$ cat src/rtl/karatsuba_seq_mul.sv
// Sequential single-level Karatsuba multiplier: z0, z1 and z2 are issued on one shared, pipelined sub-multiplier.
// Optional signed operation is enabled by defining KARATSUBA_SIGNED_EN, which adds the signed_mode input.
module karatsuba_seq_mul #(
  parameter int W       = 64,
  parameter int MUL_LAT = 2
) (
  input  logic           clk,
  input  logic           rst_n,
  input  logic           start,
  input  logic [W-1:0]   a,
  input  logic [W-1:0]   b,
`ifdef KARATSUBA_SIGNED_EN
  input  logic           signed_mode,
`endif
  output logic           busy,
  output logic [2*W-1:0] p,
  output logic           valid_out
);

  localparam int H   = W / 2;
  localparam int PW  = 2 * H + 2;
  localparam int PW2 = 2 * W;

  typedef enum logic [2:0] {IDLE, ISSUE0, ISSUE1, ISSUE2, WAIT, COMBINE} state_t;

  localparam logic [1:0] TAG_Z0 = 2'd0;
  localparam logic [1:0] TAG_Z1 = 2'd1;
  localparam logic [1:0] TAG_Z2 = 2'd2;

  state_t         state_reg;
  logic [W-1:0]   a_reg, b_reg;
  logic           neg_reg;
  logic [PW-1:0]  z0_reg, z1_reg;

  logic [W-1:0]   a_mag, b_mag;
  logic           neg_in;

`ifdef KARATSUBA_SIGNED_EN
  // Magnitude of -2^(W-1) is 2^(W-1), which still fits in W unsigned bits.
  assign a_mag  = (signed_mode && a[W-1]) ? (~a + W'(1)) : a;
  assign b_mag  = (signed_mode && b[W-1]) ? (~b + W'(1)) : b;
  assign neg_in = signed_mode & (a[W-1] ^ b[W-1]);
`else
  assign a_mag  = a;
  assign b_mag  = b;
  assign neg_in = 1'b0;
`endif

  // Issue mux in front of the shared multiplier
  logic          issue_vld;
  logic [1:0]    issue_tag;
  logic [H:0]    mul_x, mul_y;
  logic [H:0]    sa, sb;
  logic [PW-1:0] mul_prod;

  assign sa = {1'b0, a_reg[W-1:H]} + {1'b0, a_reg[H-1:0]};
  assign sb = {1'b0, b_reg[W-1:H]} + {1'b0, b_reg[H-1:0]};

  always_comb begin
    issue_vld = 1'b0;
    issue_tag = TAG_Z0;
    mul_x     = '0;
    mul_y     = '0;
    case (state_reg)
      ISSUE0: begin
        issue_vld = 1'b1;
        issue_tag = TAG_Z0;
        mul_x     = {1'b0, a_reg[H-1:0]};
        mul_y     = {1'b0, b_reg[H-1:0]};
      end
      ISSUE1: begin
        issue_vld = 1'b1;
        issue_tag = TAG_Z1;
        mul_x     = {1'b0, a_reg[W-1:H]};
        mul_y     = {1'b0, b_reg[W-1:H]};
      end
      ISSUE2: begin
        issue_vld = 1'b1;
        issue_tag = TAG_Z2;
        mul_x     = sa;
        mul_y     = sb;
      end
      default: ;
    endcase
  end

  assign mul_prod = PW'(mul_x) * PW'(mul_y);

  logic [PW-1:0] pipe_data [MUL_LAT];
  logic          pipe_vld  [MUL_LAT];
  logic [1:0]    pipe_tag  [MUL_LAT];

  genvar gi;
  generate
    for (gi = 0; gi < MUL_LAT; gi++) begin : g_pipe
      if (gi == 0) begin : g_first
        always_ff @(posedge clk) begin
          if (!rst_n) begin
            pipe_vld[0]  <= 1'b0;
            pipe_tag[0]  <= TAG_Z0;
            pipe_data[0] <= '0;
          end else begin
            pipe_vld[0]  <= issue_vld;
            pipe_tag[0]  <= issue_tag;
            pipe_data[0] <= mul_prod;
          end
        end
      end else begin : g_next
        always_ff @(posedge clk) begin
          if (!rst_n) begin
            pipe_vld[gi]  <= 1'b0;
            pipe_tag[gi]  <= TAG_Z0;
            pipe_data[gi] <= '0;
          end else begin
            pipe_vld[gi]  <= pipe_vld[gi-1];
            pipe_tag[gi]  <= pipe_tag[gi-1];
            pipe_data[gi] <= pipe_data[gi-1];
          end
        end
      end
    end
  endgenerate

  logic          out_vld;
  logic [1:0]    out_tag;
  logic [PW-1:0] out_data;

  assign out_vld  = pipe_vld[MUL_LAT-1];
  assign out_tag  = pipe_tag[MUL_LAT-1];
  assign out_data = pipe_data[MUL_LAT-1];

  // z2_soon: the z2 result reaches the pipeline output in the next cycle, so COMBINE can use it live.
  logic z2_soon;
  generate
    if (MUL_LAT == 1) begin : g_soon_direct
      assign z2_soon = issue_vld && (issue_tag == TAG_Z2);
    end else begin : g_soon_pipe
      assign z2_soon = pipe_vld[MUL_LAT-2] && (pipe_tag[MUL_LAT-2] == TAG_Z2);
    end
  endgenerate

  // Summing modulo 2^(2W) gives the same bits as the 2W+2-bit sum truncated to 2W.
  logic [PW-1:0]  mid;
  logic [PW2-1:0] prod, result;

  assign mid    = out_data - z1_reg - z0_reg;
  assign prod   = (PW2'(z1_reg) << W) + (PW2'(mid) << H) + PW2'(z0_reg);
  assign result = neg_reg ? (~prod + PW2'(1)) : prod;

  always_ff @(posedge clk) begin
    if (!rst_n) begin
      state_reg <= IDLE;
      busy      <= 1'b0;
      valid_out <= 1'b0;
      p         <= '0;
      a_reg     <= '0;
      b_reg     <= '0;
      neg_reg   <= 1'b0;
      z0_reg    <= '0;
      z1_reg    <= '0;
    end else begin
      valid_out <= 1'b0;
      if (out_vld && out_tag == TAG_Z0) z0_reg <= out_data;
      if (out_vld && out_tag == TAG_Z1) z1_reg <= out_data;
      case (state_reg)
        IDLE: begin
          if (start) begin
            a_reg     <= a_mag;
            b_reg     <= b_mag;
            neg_reg   <= neg_in;
            busy      <= 1'b1;
            state_reg <= ISSUE0;
          end
        end
        ISSUE0:  state_reg <= ISSUE1;
        ISSUE1:  state_reg <= ISSUE2;
        ISSUE2:  state_reg <= z2_soon ? COMBINE : WAIT;
        WAIT:    if (z2_soon) state_reg <= COMBINE;
        COMBINE: begin
          p         <= result;
          valid_out <= 1'b1;
          busy      <= 1'b0;
          state_reg <= IDLE;
        end
        default: state_reg <= IDLE;
      endcase
    end
  end

endmodule

$ cat config.mk
export PLATFORM = ihp-sg13g2
export DESIGN_NAME = karatsuba_seq_mul
export DESIGN_NICKNAME = d
export VERILOG_FILES = /design/src/rtl/karatsuba_seq_mul.sv
export SDC_FILE = /design/constraint.sdc
export NUM_CORES = 2
export LEC_CHECK = 0
export BUFFER_PORTS_ARGS = -buffer_cell sg13g2_buf_2
export CAP_MARGIN = 25
export CORE_AREA = 22 22 756 759
export CTS_BUF_LIST = sg13g2_buf_2 sg13g2_buf_4 sg13g2_buf_8
export CTS_CLUSTER_DIAMETER = 60
export DETAILED_ROUTE_END_ITERATION = 8
export DIE_AREA = 0 0 778 781
export GPL_TIMING_DRIVEN = 0
export PLACE_DENSITY = 0.6
export SLEW_MARGIN = 10
export SYNTH_ARGS = -nofsm -noshare
export SYNTH_HDL_FRONTEND = slang
export SYNTH_SLANG_ARGS = --single-unit
$ cat constraint.sdc
create_clock -name clk -period 12.3 [get_ports clk]
set_input_delay 1.23 -clock clk [delete_from_list [all_inputs] [get_ports clk]]
set_output_delay 1.23 -clock clk [all_outputs]
set_load 0.005 [all_outputs]
==> qor.yml <==
peakVddDrop_uv: 3290
start_kind: "flip-flop"
post-route-period-util_pct: 95.9
synth_area_per_cell_sq_um: 11.3
fp-row-count: 194
start_util_pct: 34.9
wire_per_inst_um: 38.0
power_density_nw_per_um2: 29.9
cts_made_buffers: 110
grt_pass1_vias: 112473
h-tree-depth: 4
crit_slowest_cell: "a221oi_1"
synth_comb_area_leader: "simple AND/OR/NAND/NOR gates"
ys_seq_area_share_pct: 13.8
clock.fmax_mhz: 84.8
clk_path_buf_depth: 4
grt_util_all_layers_pct: 14.0
dp_hpwl_um: 603000
run_status: "completed"
yosys.area.top_type_share_pct: 13.8
clock_sinks: 531
relSlewSlack_pct: 54.8
yosysUniqueCellTypes: 42
rsz0062_at_grt: "no"
holdWs_ns: 0.242
io_buffers: 259
drtIter0Drc: 12363
tns_ns: 0
cp_common_cell: "buf_1"
dieWidth_um: 778
largest_reg_flops: 132
cp_max_fo: 8
synth.area.top_cells: "dfrbpq_1, xnor2_1, nand2_1, o21ai_1, nor2_1"
synth_warnings: 1
antenna_found_initial: 11
wl_um: 693000
synth_commonest_cells: "nand2_1, xnor2_1, nor2_1"
core-area_sq_um: 538000
worst-path-buf-inv: 29
max_cap_violations: 0
crit_family: "buffers and inverters"
r2r_cells: 65
grt.overflow.total: 0
finalPower_mw: 6.06
cts_hold_buf: 0
gp_congestion: 0.630
slowest_delay_ns: 0.35
path_depth: 65
synth_ff_type: "dfrbpq_1"
netlist_instances: 16618
hp-class: "reg -> reg"
synth-xor-area-share_pct: 17.9
drive_gt1_share_pct: 7.93
power_leakage_nw: 21600
vias: 123306
synth.most_common_cell: "nand2_1"
first_pass_iters: 5
top_regs: "pipe_data (132), p (128)"
setup_violations: 0
die-area_sq_um: 608000
synth-compound-area-share_pct: 21.2
viasPerCell: 6.75
grt_max_degree: 9
ios: 261
tap_cells: 0
fin_skew_ns: 0.0642
stdcell_count: 18272
dp_cells: 18113
netlist_area_sq_um: 188000
cts_tree: "done"
design_area_sq_um: 202000
area_growth_pct: 7.77
place_area_sq_um: 199000
regMostFlops: "pipe_data"
whs_path_depth: 1
synthMuxAreaShare_pct: 2.88
period_needed_ns: 11.79
slew_violations: 0
timing_hold_violations_final: 0
tightest_slew_ns: 1.13
clk_pin_slew_worst_paths_ns: 0.03
cp-end-kind: "flip-flop"
clock-root-buffer: "buf_8"
clock_latency_ns: 0.50
die_h_um: 781
nets: 18356
synth_area_leader_cell: "dfrbpq_1"
crit_type: "reg -> reg"
drv_fanout: 0
grt_first_pass_wirelength_um: 943000
ant_nets: 0
drc: 0
synthSimpleGateAreaFrac_pct: 31.1
required_ns: 12.61
ys_seq_elements: 531
arrival_ns: 12.11
[cell usage in the layout, fill, tap and decap left out, types with 408 or more instances in the layout]
cell type  Yosys  layout
and2_1       593     593
nor3_1       408     408
dfrbpq_1     531     531
a21oi_1     1302    1302
nand3_1      493     493
tiehi          1     531
buf_2        506     767
o21ai_1     1442    1442
nand2_1     1842    1842
xnor2_1     1761    1761
xor2_1       556     556
nor2_1      1665    1665
buf_1       1442    2144
a21o_1       455     455
[final timing paths]
kind | start | end | slack, ns
worst min register to register | pipe_data[0][36] | pipe_data[1][36] | 0.24
worst max register to register | state_reg[1] | pipe_data[0][65] | 0.51
worst max-delay path | state_reg[1] | pipe_data[0][65] | 0.51
worst min-delay path | pipe_data[0][36] | pipe_data[1][36] | 0.24
[cell families (layout without fill, tap and decap cells)]
family | after synthesis | count (layout)
AO/OA/AOI/OAI | 3921 | 3921
XOR/XNOR | 2317 | 2317
buffers and inverters | 2741 | 3860
flip-flops | 531 | 531
multiplexers | 298 | 298
other | 1 | 536
AND/OR/NAND/NOR | 6809 | 6809
[stage by stage]
| stage | setup slack, ns | util (%) |
|---|---|---|
| after floorplan | 5.63 | - |
| after global placement | 3.28 | 36.1 |
| after detailed placement | 0.464 | 37.0 |
| after CTS | 0.386 | 37.6 |
| after global routing | 0.0671 | 37.6 |
| final | 0.508 | 37.6 |
[final cells by class]
cell class              count  area [sq um]
diodes                      5          27.2
fillers                 36350        336000
plain buffers            2369         22600
tie cells                 531          3850
flip-flops and latches    531         26000
repair buffers            965          7510
inverters                 372          2030
clock inverters            34           385
multi-input cells       13345        137000
clock buffers             120          2830
[report_power, final]
part | switching [mW] | internal (mW)
logic | 1.48 | 0.815
clock network | 0.582 | 0.746
registers | 0.0132 | 2.40
total | 2.07 | 3.96
[per-layer routing]
metal	track usage (%)	vias to the layer above	routed length (um)
Metal5	1.07	-	19700
Metal4	4.06	899	106000
Metal3	21.8	7541	291000
Metal2	30.3	56678	277000
Metal1	-	58188	-
[timing repair]
action / in CTS / in global routing
setup buffers: 0 / 0
endpoints found under the setup margin: 0 / 5
resized for setup: 0 / 2
No activity file was read; power rests on OpenSTA's default activity.
